File: config.mk
export PLATFORM = ihp-sg13g2
export DESIGN_NAME = coherence_arbiter_flat
export DESIGN_NICKNAME = d
export VERILOG_FILES = /design/src/rtl/coherence_arbiter_if.sv /design/src/rtl/coherence_arbiter.sv /design/src/flat_wrapper.sv
export SDC_FILE = /design/constraint.sdc
export NUM_CORES = 1
export LEC_CHECK = 0
export BUFFER_PORTS_ARGS = -buffer_cell sg13g2_buf_2
export CAP_MARGIN = 20
export CORE_ASPECT_RATIO = 0.6
export CORE_MARGIN = 22
export CORE_UTILIZATION = 43
export CTS_BUF_LIST = sg13g2_buf_8
export DETAILED_ROUTE_END_ITERATION = 8
export PLACE_DENSITY_LB_ADDON = 0.05
export REMOVE_ABC_BUFFERS = 1
export SLEW_MARGIN = 20
export SYNTH_ARGS = -nofsm -noshare
export SYNTH_HDL_FRONTEND = slang
export SYNTH_SLANG_ARGS = --single-unit
File: constraint.sdc
create_clock -name CLK -period 2.85 [get_ports CLK]
set_input_delay 0.1425 -clock CLK [delete_from_list [all_inputs] [get_ports CLK]]
set_output_delay 0.1425 -clock CLK [all_outputs]
set_load 0.02 [all_outputs]
File: src/rtl/coherence_arbiter_if.sv
// Cache control bus shared by the coherence arbiter (cc side) and the caches/RAM (caches side).
// Also carries the package holding the RAM handshake state type.
package coherence_arbiter_pkg;
    typedef enum logic [1:0] {FREE, BUSY, ACCESS, ERROR} ramstate_t;
    typedef logic [31:0] word_t;
endpackage

interface coherence_arbiter_if #(parameter int unsigned CPUS = 2);
    import coherence_arbiter_pkg::*;

    logic [CPUS-1:0]  iwait, dwait, iREN, dREN, dWEN;
    word_t [CPUS-1:0] iload, dload, dstore, iaddr, daddr;
    logic [CPUS-1:0]  ccwait, ccinv, ccwrite, cctrans;
    word_t [CPUS-1:0] ccsnoopaddr;
    logic             ramWEN, ramREN;
    ramstate_t        ramstate;
    word_t            ramaddr, ramload, ramstore;

    modport cc (
        input  iREN, dREN, dWEN, dstore, iaddr, daddr, ccwrite, cctrans, ramstate, ramload,
        output iwait, dwait, iload, dload, ccwait, ccinv, ccsnoopaddr, ramWEN, ramREN, ramaddr, ramstore
    );

    modport caches (
        output iREN, dREN, dWEN, dstore, iaddr, daddr, ccwrite, cctrans, ramstate, ramload,
        input  iwait, dwait, iload, dload, ccwait, ccinv, ccsnoopaddr, ramWEN, ramREN, ramaddr, ramstore
    );
endinterface

File: src/rtl/coherence_arbiter.sv
// Dual-core coherence arbiter: shares one RAM port among 2 icaches and 2 dcaches, sequences MSI snoops
// and cache-to-cache transfers. Optional macro CC_STATS_EN adds saturating snoop/C2C/timeout counters.
module coherence_arbiter
    import coherence_arbiter_pkg::*;
#(
    parameter int unsigned CPUS          = 2,
    parameter int unsigned SNOOP_TIMEOUT = 4,
    parameter logic        RR_INIT       = 1'b0
) (
    input  logic              CLK,
    input  logic              RST,
    coherence_arbiter_if.cc   ccif
`ifdef CC_STATS_EN
    ,
    output logic [15:0]       snoop_count,
    output logic [15:0]       c2c_count,
    output logic [15:0]       timeout_count
`endif
);
    typedef enum logic [2:0] {IDLE, WB, SNOOP, C2C, RAMRD, IFETCH} state_t;

    state_t     state;
    logic       g, drr, irr, snooped;
    logic [3:0] cnt;
    logic       o;

    assign o = ~g;

    function automatic logic pick(input logic [1:0] req, input logic ptr);
        return (&req) ? ptr : ~req[0];
    endfunction

    logic gw, gr, gi, done, go_snoop, hit, clean, expire;

    assign gw       = pick(ccif.dWEN, drr);
    assign gr       = pick(ccif.dREN, drr);
    assign gi       = pick(ccif.iREN, irr);
    // A reset cycle must never show a completion pulse even though the state is still live.
    assign done     = (ccif.ramstate == ACCESS) && !RST;
    assign go_snoop = (state == IDLE) && !(|ccif.dWEN) && (|ccif.dREN) && ccif.cctrans[gr];
    assign hit      = (state == SNOOP) && ccif.dWEN[o] && (ccif.daddr[o] == ccif.daddr[g]);
    assign clean    = (state == SNOOP) && !hit && ccif.cctrans[o] && !ccif.dWEN[o];
    assign expire   = (state == SNOOP) && !hit && !clean && (cnt == 4'(SNOOP_TIMEOUT - 1));

    always_ff @(posedge CLK) begin
        if (RST) begin
            state   <= IDLE;
            g       <= 1'b0;
            drr     <= RR_INIT;
            irr     <= RR_INIT;
            cnt     <= '0;
            snooped <= 1'b0;
        end else begin
            case (state)
                IDLE: begin
                    snooped <= 1'b0;
                    if (|ccif.dWEN) begin
                        g     <= gw;
                        state <= WB;
                    end else if (|ccif.dREN) begin
                        g     <= gr;
                        state <= go_snoop ? SNOOP : RAMRD;
                    end else if (|ccif.iREN) begin
                        g     <= gi;
                        state <= IFETCH;
                    end
                end
                SNOOP: begin
                    if (hit) begin
                        state <= C2C;
                        cnt   <= '0;
                    end else if (clean || expire) begin
                        state   <= RAMRD;
                        snooped <= 1'b1;
                        cnt     <= '0;
                    end else begin
                        cnt <= cnt + 4'd1;
                    end
                end
                WB, C2C, RAMRD: begin
                    if (done) begin
                        drr   <= ~g;
                        state <= IDLE;
                    end
                end
                IFETCH: begin
                    if (done) begin
                        irr   <= ~g;
                        state <= IDLE;
                    end
                end
                default: state <= IDLE;
            endcase
        end
    end

    logic [CPUS-1:0]  iwait_c, dwait_c, ccwait_c, ccinv_c;
    word_t [CPUS-1:0] iload_c, dload_c, snoop_c;
    logic             ren_c, wen_c;
    word_t            addr_c, store_c;

    always_comb begin
        iwait_c  = '1;
        dwait_c  = '1;
        ccwait_c = '0;
        ccinv_c  = '0;
        snoop_c  = '0;
        iload_c  = '0;
        dload_c  = '0;
        ren_c    = 1'b0;
        wen_c    = 1'b0;
        addr_c   = '0;
        store_c  = '0;
        case (state)
            WB: begin
                wen_c   = 1'b1;
                addr_c  = ccif.daddr[g];
                store_c = ccif.dstore[g];
                if (done) dwait_c[g] = 1'b0;
            end
            SNOOP: begin
                ccwait_c[o] = 1'b1;
                snoop_c[o]  = ccif.daddr[g];
                ccinv_c[o]  = ccif.ccwrite[g];
            end
            C2C: begin
                ccwait_c[o] = 1'b1;
                wen_c       = 1'b1;
                addr_c      = ccif.daddr[o];
                store_c     = ccif.dstore[o];
                dload_c[g]  = ccif.dstore[o];
                if (done) begin
                    dwait_c[g] = 1'b0;
                    dwait_c[o] = 1'b0;
                end
            end
            RAMRD: begin
                if (snooped) begin
                    ccwait_c[o] = 1'b1;
                    ccinv_c[o]  = ccif.ccwrite[g];
                end
                ren_c      = 1'b1;
                addr_c     = ccif.daddr[g];
                dload_c[g] = ccif.ramload;
                if (done) dwait_c[g] = 1'b0;
            end
            IFETCH: begin
                ren_c      = 1'b1;
                addr_c     = ccif.iaddr[g];
                iload_c[g] = ccif.ramload;
                if (done) iwait_c[g] = 1'b0;
            end
            default: ;
        endcase
    end

    assign ccif.iwait       = iwait_c;
    assign ccif.dwait       = dwait_c;
    assign ccif.iload       = iload_c;
    assign ccif.dload       = dload_c;
    assign ccif.ccwait      = ccwait_c;
    assign ccif.ccinv       = ccinv_c;
    assign ccif.ccsnoopaddr = snoop_c;
    assign ccif.ramREN      = ren_c;
    assign ccif.ramWEN      = wen_c;
    assign ccif.ramaddr     = addr_c;
    assign ccif.ramstore    = store_c;

`ifdef CC_STATS_EN
    always_ff @(posedge CLK) begin
        if (RST) begin
            snoop_count   <= '0;
            c2c_count     <= '0;
            timeout_count <= '0;
        end else begin
            if (go_snoop && snoop_count != '1)   snoop_count   <= snoop_count + 16'd1;
            if (hit && c2c_count != '1)          c2c_count     <= c2c_count + 16'd1;
            if (expire && timeout_count != '1)   timeout_count <= timeout_count + 16'd1;
        end
    end
`endif
endmodule

File: src/flat_wrapper.sv
// flat-port wrapper written by rule: the top's interface ports become plain ports
module coherence_arbiter_flat import coherence_arbiter_pkg::*;
#(
    parameter int unsigned CPUS          = 2,
    parameter int unsigned SNOOP_TIMEOUT = 4,
    parameter logic        RR_INIT       = 1'b0
)
  (CLK, RST, ccif_iREN, ccif_dREN, ccif_dWEN, ccif_dstore, ccif_iaddr, ccif_daddr, ccif_ccwrite, ccif_cctrans, ccif_ramstate, ccif_ramload, ccif_iwait, ccif_dwait, ccif_iload, ccif_dload, ccif_ccwait, ccif_ccinv, ccif_ccsnoopaddr, ccif_ramWEN, ccif_ramREN, ccif_ramaddr, ccif_ramstore);
  coherence_arbiter_if #(.CPUS(CPUS)) ccif_i ();
  input  logic CLK;
  input  logic RST;
  input wire logic [$bits(ccif_i.iREN)-1:0] ccif_iREN;
  input wire logic [$bits(ccif_i.dREN)-1:0] ccif_dREN;
  input wire logic [$bits(ccif_i.dWEN)-1:0] ccif_dWEN;
  input wire logic [$bits(ccif_i.dstore)-1:0] ccif_dstore;
  input wire logic [$bits(ccif_i.iaddr)-1:0] ccif_iaddr;
  input wire logic [$bits(ccif_i.daddr)-1:0] ccif_daddr;
  input wire logic [$bits(ccif_i.ccwrite)-1:0] ccif_ccwrite;
  input wire logic [$bits(ccif_i.cctrans)-1:0] ccif_cctrans;
  input wire logic [$bits(ccif_i.ramstate)-1:0] ccif_ramstate;
  input wire logic [$bits(ccif_i.ramload)-1:0] ccif_ramload;
  output wire logic [$bits(ccif_i.iwait)-1:0] ccif_iwait;
  output wire logic [$bits(ccif_i.dwait)-1:0] ccif_dwait;
  output wire logic [$bits(ccif_i.iload)-1:0] ccif_iload;
  output wire logic [$bits(ccif_i.dload)-1:0] ccif_dload;
  output wire logic [$bits(ccif_i.ccwait)-1:0] ccif_ccwait;
  output wire logic [$bits(ccif_i.ccinv)-1:0] ccif_ccinv;
  output wire logic [$bits(ccif_i.ccsnoopaddr)-1:0] ccif_ccsnoopaddr;
  output wire logic [$bits(ccif_i.ramWEN)-1:0] ccif_ramWEN;
  output wire logic [$bits(ccif_i.ramREN)-1:0] ccif_ramREN;
  output wire logic [$bits(ccif_i.ramaddr)-1:0] ccif_ramaddr;
  output wire logic [$bits(ccif_i.ramstore)-1:0] ccif_ramstore;
  assign ccif_i.iREN = ccif_iREN;
  assign ccif_i.dREN = ccif_dREN;
  assign ccif_i.dWEN = ccif_dWEN;
  assign ccif_i.dstore = ccif_dstore;
  assign ccif_i.iaddr = ccif_iaddr;
  assign ccif_i.daddr = ccif_daddr;
  assign ccif_i.ccwrite = ccif_ccwrite;
  assign ccif_i.cctrans = ccif_cctrans;
  assign ccif_i.ramstate = ccif_ramstate;
  assign ccif_i.ramload = ccif_ramload;
  assign ccif_iwait = ccif_i.iwait;
  assign ccif_dwait = ccif_i.dwait;
  assign ccif_iload = ccif_i.iload;
  assign ccif_dload = ccif_i.dload;
  assign ccif_ccwait = ccif_i.ccwait;
  assign ccif_ccinv = ccif_i.ccinv;
  assign ccif_ccsnoopaddr = ccif_i.ccsnoopaddr;
  assign ccif_ramWEN = ccif_i.ramWEN;
  assign ccif_ramREN = ccif_i.ramREN;
  assign ccif_ramaddr = ccif_i.ramaddr;
  assign ccif_ramstore = ccif_i.ramstore;
  coherence_arbiter #(.CPUS(CPUS), .SNOOP_TIMEOUT(SNOOP_TIMEOUT), .RR_INIT(RR_INIT)) u_core (.CLK(CLK), .RST(RST), .ccif(ccif_i));
endmodule
### Yosys cells after proc, flatten, opt, wreduce, memory -nomap -nowiden

Index checks and enable logic that the tools add are counted.

| operators by class | value |
|---|---|
| add/sub/neg operators | 1 |
| magnitude comparators | 5 |
| equal/unequal tests | 13 |
| mux-type cells | 60 |
| bitwise operators | 11 |
| reductions and logical operators | 39 |

Operators with widths:

| kind | count |
|---|---|
| 32-bit 2-to-1 mux | 12 |
| 64-bit bitwise AND | 3 |
| 64-bit 2-to-1 mux | 2 |
| 64-bit case mux with 2 select lines | 1 |
| 32-bit case mux with 3 select lines | 1 |
| 32-bit demux with 1-bit select | 2 |
| 32-bit case mux with 2 select lines | 1 |
| 32-bit == test | 1 |
| 3-bit 2-to-1 mux | 7 |
| 1-bit 2-to-1 mux | 20 |
| 2-bit OR reduction | 7 |
| 1-bit logical AND | 13 |
| 2-bit case mux with 2 select lines | 3 |
| 2-bit AND reduction | 6 |
| 2-bit 2-to-1 mux | 5 |
| 3-bit case mux with 3 select lines | 1 |
| 4-bit 2-to-1 mux | 2 |
| 3-bit by 2-bit == test with 1-bit output, second input constant | 2 |
| 3-bit == test, second input constant | 2 |
| 1-bit by 2-bit < comparator with 1-bit output, second input constant | 3 |
| 3-bit AND reduction | 2 |
| 1-bit logical NOT | 5 |
| 4-bit by 1-bit adder with 4-bit output, second input constant | 1 |
| 2-bit bitwise AND | 2 |
| 18 further kinds | 25 |

| word-level totals | value |
|---|---|
| register bits after elaboration | 11 |
| input port bits | 238 |
| output and inout port bits | 266 |

### Depth between registers and ports, before layout

Gate-level depths: netlist of the first run.

| depth | value |
|---|---|
| word-level depth | 16 |
| gate-level depth with buffers | 9 |

### Worst setup path before layout of the first run

No wires, ideal clock.

| timing path | value |
|---|---|
| path type | reg2out |
| start | register u_core.state[2] |
| end | output port ccif_ramaddr[26] |
| arrival | 1.046 ns |
| slack | 1.661 ns |
| cell stages (with the launch flop) | 10 |
| cell sequence | dfrbpq_1 -> buf_8 -> nand2b_1 -> buf_4 -> nor2_1 -> buf_2 -> buf_2 -> a221oi_1 -> a21o_1 -> o21ai_1 |

| on the way | value |
|---|---|
| cells in the longest elaborated chain, start to end | 3 |

RTL lines:

| what | line | text |
|---|---|---|
| from (decl) | coherence_arbiter.sv:22 | `state_t state;` |
| from (signal assigned) | coherence_arbiter.sv:62 | `state <= go_snoop ? SNOOP : RAMRD;` |
| 3-bit by 1-bit == test with 1-bit output or 3-bit == test (tied branches) | coherence_arbiter.sv:114 | `case (state)` |
| 2-bit OR reduction (no line) | n/a |  |
| 32-bit case mux with 3 select lines (*) | coherence_arbiter.sv:114 |  |
| to (decl) | flat_wrapper.sv:31 | `output wire logic [$bits(ccif_i.ramaddr)-1:0] ccif_ramaddr;` |

Every way passes the cells marked *; elsewhere a longest branch is shown, timed or not.

### Worst setup path in the final report of the first run

| timing path | value |
|---|---|
| start | register u_core.state[2] |
| end | output port ccif_ramaddr[4] |

Same word-level chain as after synthesis.

==> key figures, run 1 <==
Run status
  – Outcome: complete, no violations

Place
  – I/O Buffers: 503
  – DP HPWL: 38.6 mm
  – RePlAce Congestion: 0.717

Cells and area
  – Area occupied by multi-input gates: 6040 sq um
  – Util after Layout: 70.3%
  – Fill cell total of the finished layout: 1001
  – Register area: 539 sq um
  – P&R area growth vs syn: 61.3%
  – Nets@finish: 1540
  – Share of layout cells above drive strength 1: 39.8%
  – N_diodes: 0

Clock network
  – Clock Latency Late Sink: 130 ps
  – CTS Buf Count: 3
  – CTS tree: built
  – Post-cts sizing count: 0
  – Post CTS Setup Buffer Count: 0
  – Cts hold-fix bufs: 0
  – CTS clock-pin slew for the worst setup and hold paths: 30 ps
  – Clock sinks: 11
  – Htree depth: 1
  – Bufs on Longest Clock Path: 2
  – Clk root buf: buf_8

Power and ir drop
  – Switch Pwr: 0.00158 W
  – Pint: 0.00119 W
  – Max VDD drop: 0.0130 V
  – Reg power frac: 9.4%
  – Pwr Total: 0.00277 W
  – Sw Share: 57.1%
  – Power Dens Cells: 225 nW/um^2
  – Combinational share of power: 86.2%
  – Clock power share: 4.4%
  – Leakage: 400 nW

GRT
  – Number of global-route vias before repair: 7474
  – Final global-route overflow total: 0
  – Total Routing Usage GR: 17.0%
  – Initial antenna violation count: 0
  – Largest net degree at the start of global routing: 9
  – First-pass GRT wire length: 60.3 mm

Drt
  – Wire per inst: 33.2 um
  – DRT iter0 DRCs: 482
  – Antenna Nets Post-Route: 0
  – Vias: 7783
  – First-pass detailed-route iteration total: 5
  – Drt total wl: 43.2 mm
  – Via-per-instance ratio: 5.98
  – DR DRC count: 0

Setup path
  – Critical-path cell list: nand2b_1 > buf_1 > nor2_1 > buf_1 > buf_1 > buf_1 > a221oi_1 > a21o_1 > o21ai_1 > buf_2
  – Crit path max-delay cell type: nor2_1
  – Crit path largest cell delay: 290 ps
  – Crit path DAT: 1980 ps
  – Most used cell, CP: buf_1
  – Crit path max fanout: 8
  – Data required, critical path: 2710 ps
  – Crit. End Element: primary output
  – Startpoint Class: flop
  – Kind of critical path: reg2out

Logic synthesis
  – Synth warn: 1
  – Dominant synthesized flop cell: dfrbpq_1
  – Distinct cell type count after synthesis: 33
  – Mapped Avg Cell Area: 10.0 sq um
  – Post-Syn Area: 7640 sq um
  – Yosys reg bits: 11
  – Post-synthesis cell count: 763
  – Seq/Total Area, Yosys: 7.05%

STA
  – Slew margin rel.: 86.0%
  – Setup_tns: 0 ps
  – RSZ-0062 raised after global routing: false
  – Min cycle time layout: 2120 ps
  – Tightest Pin Transition: 351 ps
  – Max Clk Rate: 471 MHz
  – Max-slew violations: 0
  – Final setup violation count: 0
  – Fin crit share: 74.5%
  – WHS: 274 ps
  – Worst Clk Skew: 1.88 ps
  – Final Hold Violating Endpoints: 0
  – Max-fanout violation count: 0

Floorplanning
  – Die area: 31800 sq um
  – Rows: 27
  – Core area: 17500 sq um
  – Tapcell Cnt: 0
  – Die X-Extent: 216 um
  – # IOs: 504
  – Initial Utilization: 43.6%
  – DIE HEIGHT: 147 um

Min path
  – Min-delay worst type: in2reg

Flow run
  – Max-cap violations: 0
## sequential cells by signal, summed over array words and instances (netlist names)
signal,cells
u_core.cnt,4
u_core.drr,1
u_core.g,1
u_core.irr,1
u_core.snooped,1
u_core.state,3
## power groups by stage
| stage | Sequential [W] | Combinational (W) | Clock, W |
|---|---|---|---|
| after floorplan | 0.000307 | 0.00127 | 0 |
| after global placement | 0.000260 | 0.00230 | 0 |
| after detailed placement | 0.000262 | 0.00234 | 0 |
| after CTS | 0.000261 | 0.00235 | 0.000122 |
| after global routing | 0.000263 | 0.00253 | 0.000130 |
| final | 0.000261 | 0.00239 | 0.000122 |
## final cells by class
cell class	count	area share [%]
inverter	73	3.24
tie	11	0.647
clock inverter	1	0.0441
sequential	11	4.37
multi-input combinational	611	48.9
clock buffer	3	0.574
timing repair buffer	591	42.2
## worst paths after layout
| path | start | to | slack (ps) | depth (start not counted) |
|---|---|---|---|---|
| hold reg to reg | u_core.snooped | u_core.snooped | 290 | 2 |
| hold / removal | ccif_ramstate[1] | u_core.irr | 270 | 3 |
| setup reg to reg | u_core.state[0] | u_core.snooped | 1350 | 8 |
| setup / recovery | u_core.state[2] | ccif_ramaddr[4] | 730 | 10 |
## cells in the mapped netlist, drive strengths merged (8+ instances only)
master | number | area share (%)
a21o | 19 | 3.2
a21oi | 72 | 8.5
a221oi | 21 | 4.0
a22oi | 100 | 14
and2 | 166 | 20
buf | 67 | 8.7
dfrbpq | 11 | 7.1
inv | 73 | 5.2
nand2 | 83 | 7.9
nand3 | 8 | 0.95
nand4 | 13 | 1.9
nor2 | 18 | 2.0
nor3 | 10 | 1.4
o21ai | 40 | 4.7
xnor2 | 25 | 4.7
xor2 | 9 | 1.7
## routing by layer
layer	share of wire (%)	GRT usage [%]	routed length [um]	vias up
Metal1	-	-	-	3689
Metal2	48	40.2	20900	3726
Metal3	47	28.6	20200	364
Metal4	4.9	0.524	2120	4
Metal5	0.12	0.0754	54	-
## kinds of logic (layout without fill, tap and decap cells)
logic type	after synthesis	count (layout)	share of synthesized area, %
mux	1	1	0.237
flops	11	11	7.05
other cells	1	11	0.0950
xor+xnor	34	34	6.46
simple gates	324	324	37.6
compound gates	252	252	34.6
buf+inv	140	668	13.9
## cells in the final DEF (no fill, tap or decap), types with 13 or more instances in the layout
cell type,n
a21oi_1,72
buf_2,503
o21ai_1,40
a221oi_1,21
buf_1,88
xnor2_1,25
a21o_1,19
inv_1,73
a22oi_1,100
nand2_1,82
and2_1,166
nand4_1,13
## per-stage QoR
stage	cells	setup slack, ps	area, sq um
6_report	1301	727	12300
2_1_floorplan	706	-121	7050
3_3_place_gp	1297	1020	12300
4_1_cts	1301	740	12300
5_1_grt	1301	594	12300
3_5_place_dp	1297	895	12300
## critical path, delay by kind of cell, from the launching register on
family                 cells  cell delay, ps
and+or+nand+nor            2             470
DFF                        1             230
AOI/OAI and AO/OA          3             290
buffers and inverters      5             860
Note: power is estimated with default switching activity, not from simulation.
==> run 2, diff against run 1 <==
CORE_UTILIZATION = 36   (was 43)
clock period = 1.9 ns   (was 2.85 ns; I/O delays follow)
==> run 2 against run 1 <==
Sequential share of layout area is 0.053 points lower; core utilization shrank 9.6 points; clock skew hardly changed; die area increased by 14%; global-route usage fell by 2.0 points; clock power grew 50%; via count decreased by 2.9%; worst hold slack got worse by 160 ps.
==> key figures, run 2 (same netlist as run 1, synthesis figures left out) <==
Power and ir drop
  – Combinational share of power: 86.4% (+0.2 points)
  – Switch Pwr: 0.00237 W (+50%)
  – Sw Share: 56.6% (-0.41 points)
  – Pwr Total: 0.00419 W (+51%)
  – Power Dens Cells: 336 nW/um^2 (+49%)
  – Pint: 0.00182 W (+53%)
  – Max VDD drop: 0.00744 V (-43%)
  – Reg power frac: 9.3% (about the same)
  – Clock power share: 4.4% (about the same)
  – Leakage: 568 nW (+42%)

Setup path
  – Crit. End Element: primary output
  – Kind of critical path: reg2out
  – Data required, critical path: 1800 ps (-910 ps)
  – Startpoint Class: flop
  – Crit path largest cell delay: 230 ps (-60 ps)
  – Crit path max-delay cell type: dfrbpq_1
  – Crit path max fanout: 8 (unchanged)
  – Crit path DAT: 1660 ps (-320 ps)
  – Most used cell, CP: buf_1
  – Critical-path cell list: nand2b_1 > buf_1 > nor3_2 > buf_1 > buf_1 > buf_1 > a22oi_1 > inv_1 > buf_2

Clock network
  – Cts hold-fix bufs: 0 (unchanged)
  – Post-cts sizing count: 0 (unchanged)
  – CTS tree: built
  – Clock Latency Late Sink: 130 ps (about the same)
  – Clk root buf: buf_8
  – CTS Buf Count: 3 (unchanged)
  – CTS clock-pin slew for the worst setup and hold paths: 30 ps (about the same)
  – Clock sinks: 11 (unchanged)
  – Post CTS Setup Buffer Count: 0 (unchanged)
  – Bufs on Longest Clock Path: 2 (unchanged)
  – Htree depth: 1 (unchanged)

STA
  – Worst Clk Skew: 1.74 ps (-0.140 ps)
  – Max-fanout violation count: 0 (unchanged)
  – Slew margin rel.: 83.4% (-2.6 points)
  – Max-slew violations: 0 (unchanged)
  – Fin crit share: 92.2%
  – Max Clk Rate: 571 MHz
  – RSZ-0062 raised after global routing: false
  – Tightest Pin Transition: 416 ps (+64.8 ps)
  – Final setup violation count: 0 (unchanged)
  – Min cycle time layout: 1750 ps
  – Final Hold Violating Endpoints: 0 (unchanged)

Floorplanning
  – Tapcell Cnt: 0 (unchanged)
  – Initial Utilization: 37.2% (-6.4 points)
  – Die area: 36400 sq um (+14%)
  – # IOs: 504 (unchanged)
  – DIE HEIGHT: 157 um (+6.5%)
  – Core area: 20600 sq um (+17%)
  – Rows: 29 (+7.4%)
  – Die X-Extent: 232 um (+7.4%)

Flow run
  – Max-cap violations: 0 (unchanged)

Cells and area
  – Register area: 539 sq um (unchanged)
  – Max reg flops: 4 (unchanged)
  – Most common cell after layout, fill and taps aside: buf_2
  – Area occupied by multi-input gates: 6040 sq um (unchanged)
  – Biggest regs: u_core.cnt x4, u_core.state x3
  – Design Area, Final: 12500 sq um (+1.2%)
  – Share of layout cells above drive strength 1: 39.8% (-0.043 points)
  – Fill cell total of the finished layout: 1306 (+30%)
  – Top reg by flops: u_core.cnt
  – Nets@finish: 1559 (+1.2%)
  – Most frequent cells in the layout: buf_2, and2_1, a22oi_1, buf_1, nand2_1
  – P&R area growth vs syn: 63.3%
  – N_diodes: 0 (unchanged)

Drt
  – Via-per-instance ratio: 5.73 (-4.3%)
  – Drt total wl: 43.7 mm (+1.1%)
  – Wire per inst: 33.1 um (-0.39%)
  – First-pass detailed-route iteration total: 5 (unchanged)
  – DRT iter0 DRCs: 538 (+12%)
  – Antenna Nets Post-Route: 0 (unchanged)
  – Vias: 7561 (-2.9%)
  – DR DRC count: 0 (unchanged)

Place
  – Post-DP Area: 12400 sq um (+1.2%)
  – RePlAce Congestion: 0.678 (-5.5%)
  – DP HPWL: 39.4 mm (+2.1%)
  – I/O Buffers: 503 (unchanged)

GRT
  – First-pass GRT wire length: 61.0 mm (+1.3%)
  – Final global-route overflow total: 0 (unchanged)
  – Largest net degree at the start of global routing: 9 (unchanged)
  – Number of global-route vias before repair: 7596 (+1.6%)
  – Total Routing Usage GR: 15.0% (-2.0 points)
  – Initial antenna violation count: 0 (unchanged)

Min path
  – Min-delay worst type: in2reg

Run status
  – Outcome: complete, no violations
run 2: worst max-delay path, delay by kind of cell (launching register included):
family | cells | cell delay [ps]
flip-flops | 1 | 230
AO/OA/AOI/OAI | 1 | 100
AND/OR/NAND/NOR | 2 | 250
buffers and inverters | 6 | 950
run 2: final timing paths:
check                                 endpoint  slack, ps            start  depth (start not counted)
worst min register to register  u_core.snooped        300   u_core.snooped                          2
worst max register to register      u_core.irr        380  u_core.state[1]                          8
worst min-delay path                u_core.irr        110              RST                          2
worst max-delay path            ccif_dload[16]        150  u_core.state[2]                          9
run 2: per-stage QoR:
stage	std cells	util [%]	setup TNS, ps	hold slack, ps	setup slack (ps)
2_1_floorplan	706	-	-101720	148	-1020
3_3_place_gp	1316	60.3	0	244	348
3_5_place_dp	1316	60.3	0	247	326
4_1_cts	1320	60.7	0	106	174
5_1_grt	1320	60.7	0	114	21.4
6_report	1320	60.7	0	115	149
run 2: power by group through the flow:
stage          clock network [W]  logic (W)  registers (W)
2_1_floorplan                  0    0.00191       0.000461
6_report                0.000183    0.00362       0.000389
3_5_place_dp                   0    0.00358       0.000392
3_3_place_gp                   0    0.00357       0.000389
4_1_cts                 0.000184    0.00359       0.000389
5_1_grt                 0.000194    0.00391       0.000393
run 2: final cells by class:
| cell class | count | share of cell area, % |
|---|---|---|
| Clock inverter | 1 | 0.0436 |
| Clock buffer | 3 | 0.567 |
| Sequential cell | 11 | 4.32 |
| Multi-Input combinational cell | 611 | 48.4 |
| Inverter | 73 | 3.20 |
| Tie cell | 11 | 0.640 |
| Timing Repair Buffer | 610 | 42.9 |
run 2: per-layer routing:
metal / up-vias / routed length (um) / track usage [%]
Metal5: - / 55 / 0
Metal4: 4 / 1310 / 0.0996
Metal3: 237 / 20100 / 25.3
Metal2: 3593 / 22300 / 36.0
Metal1: 3727 / - / -
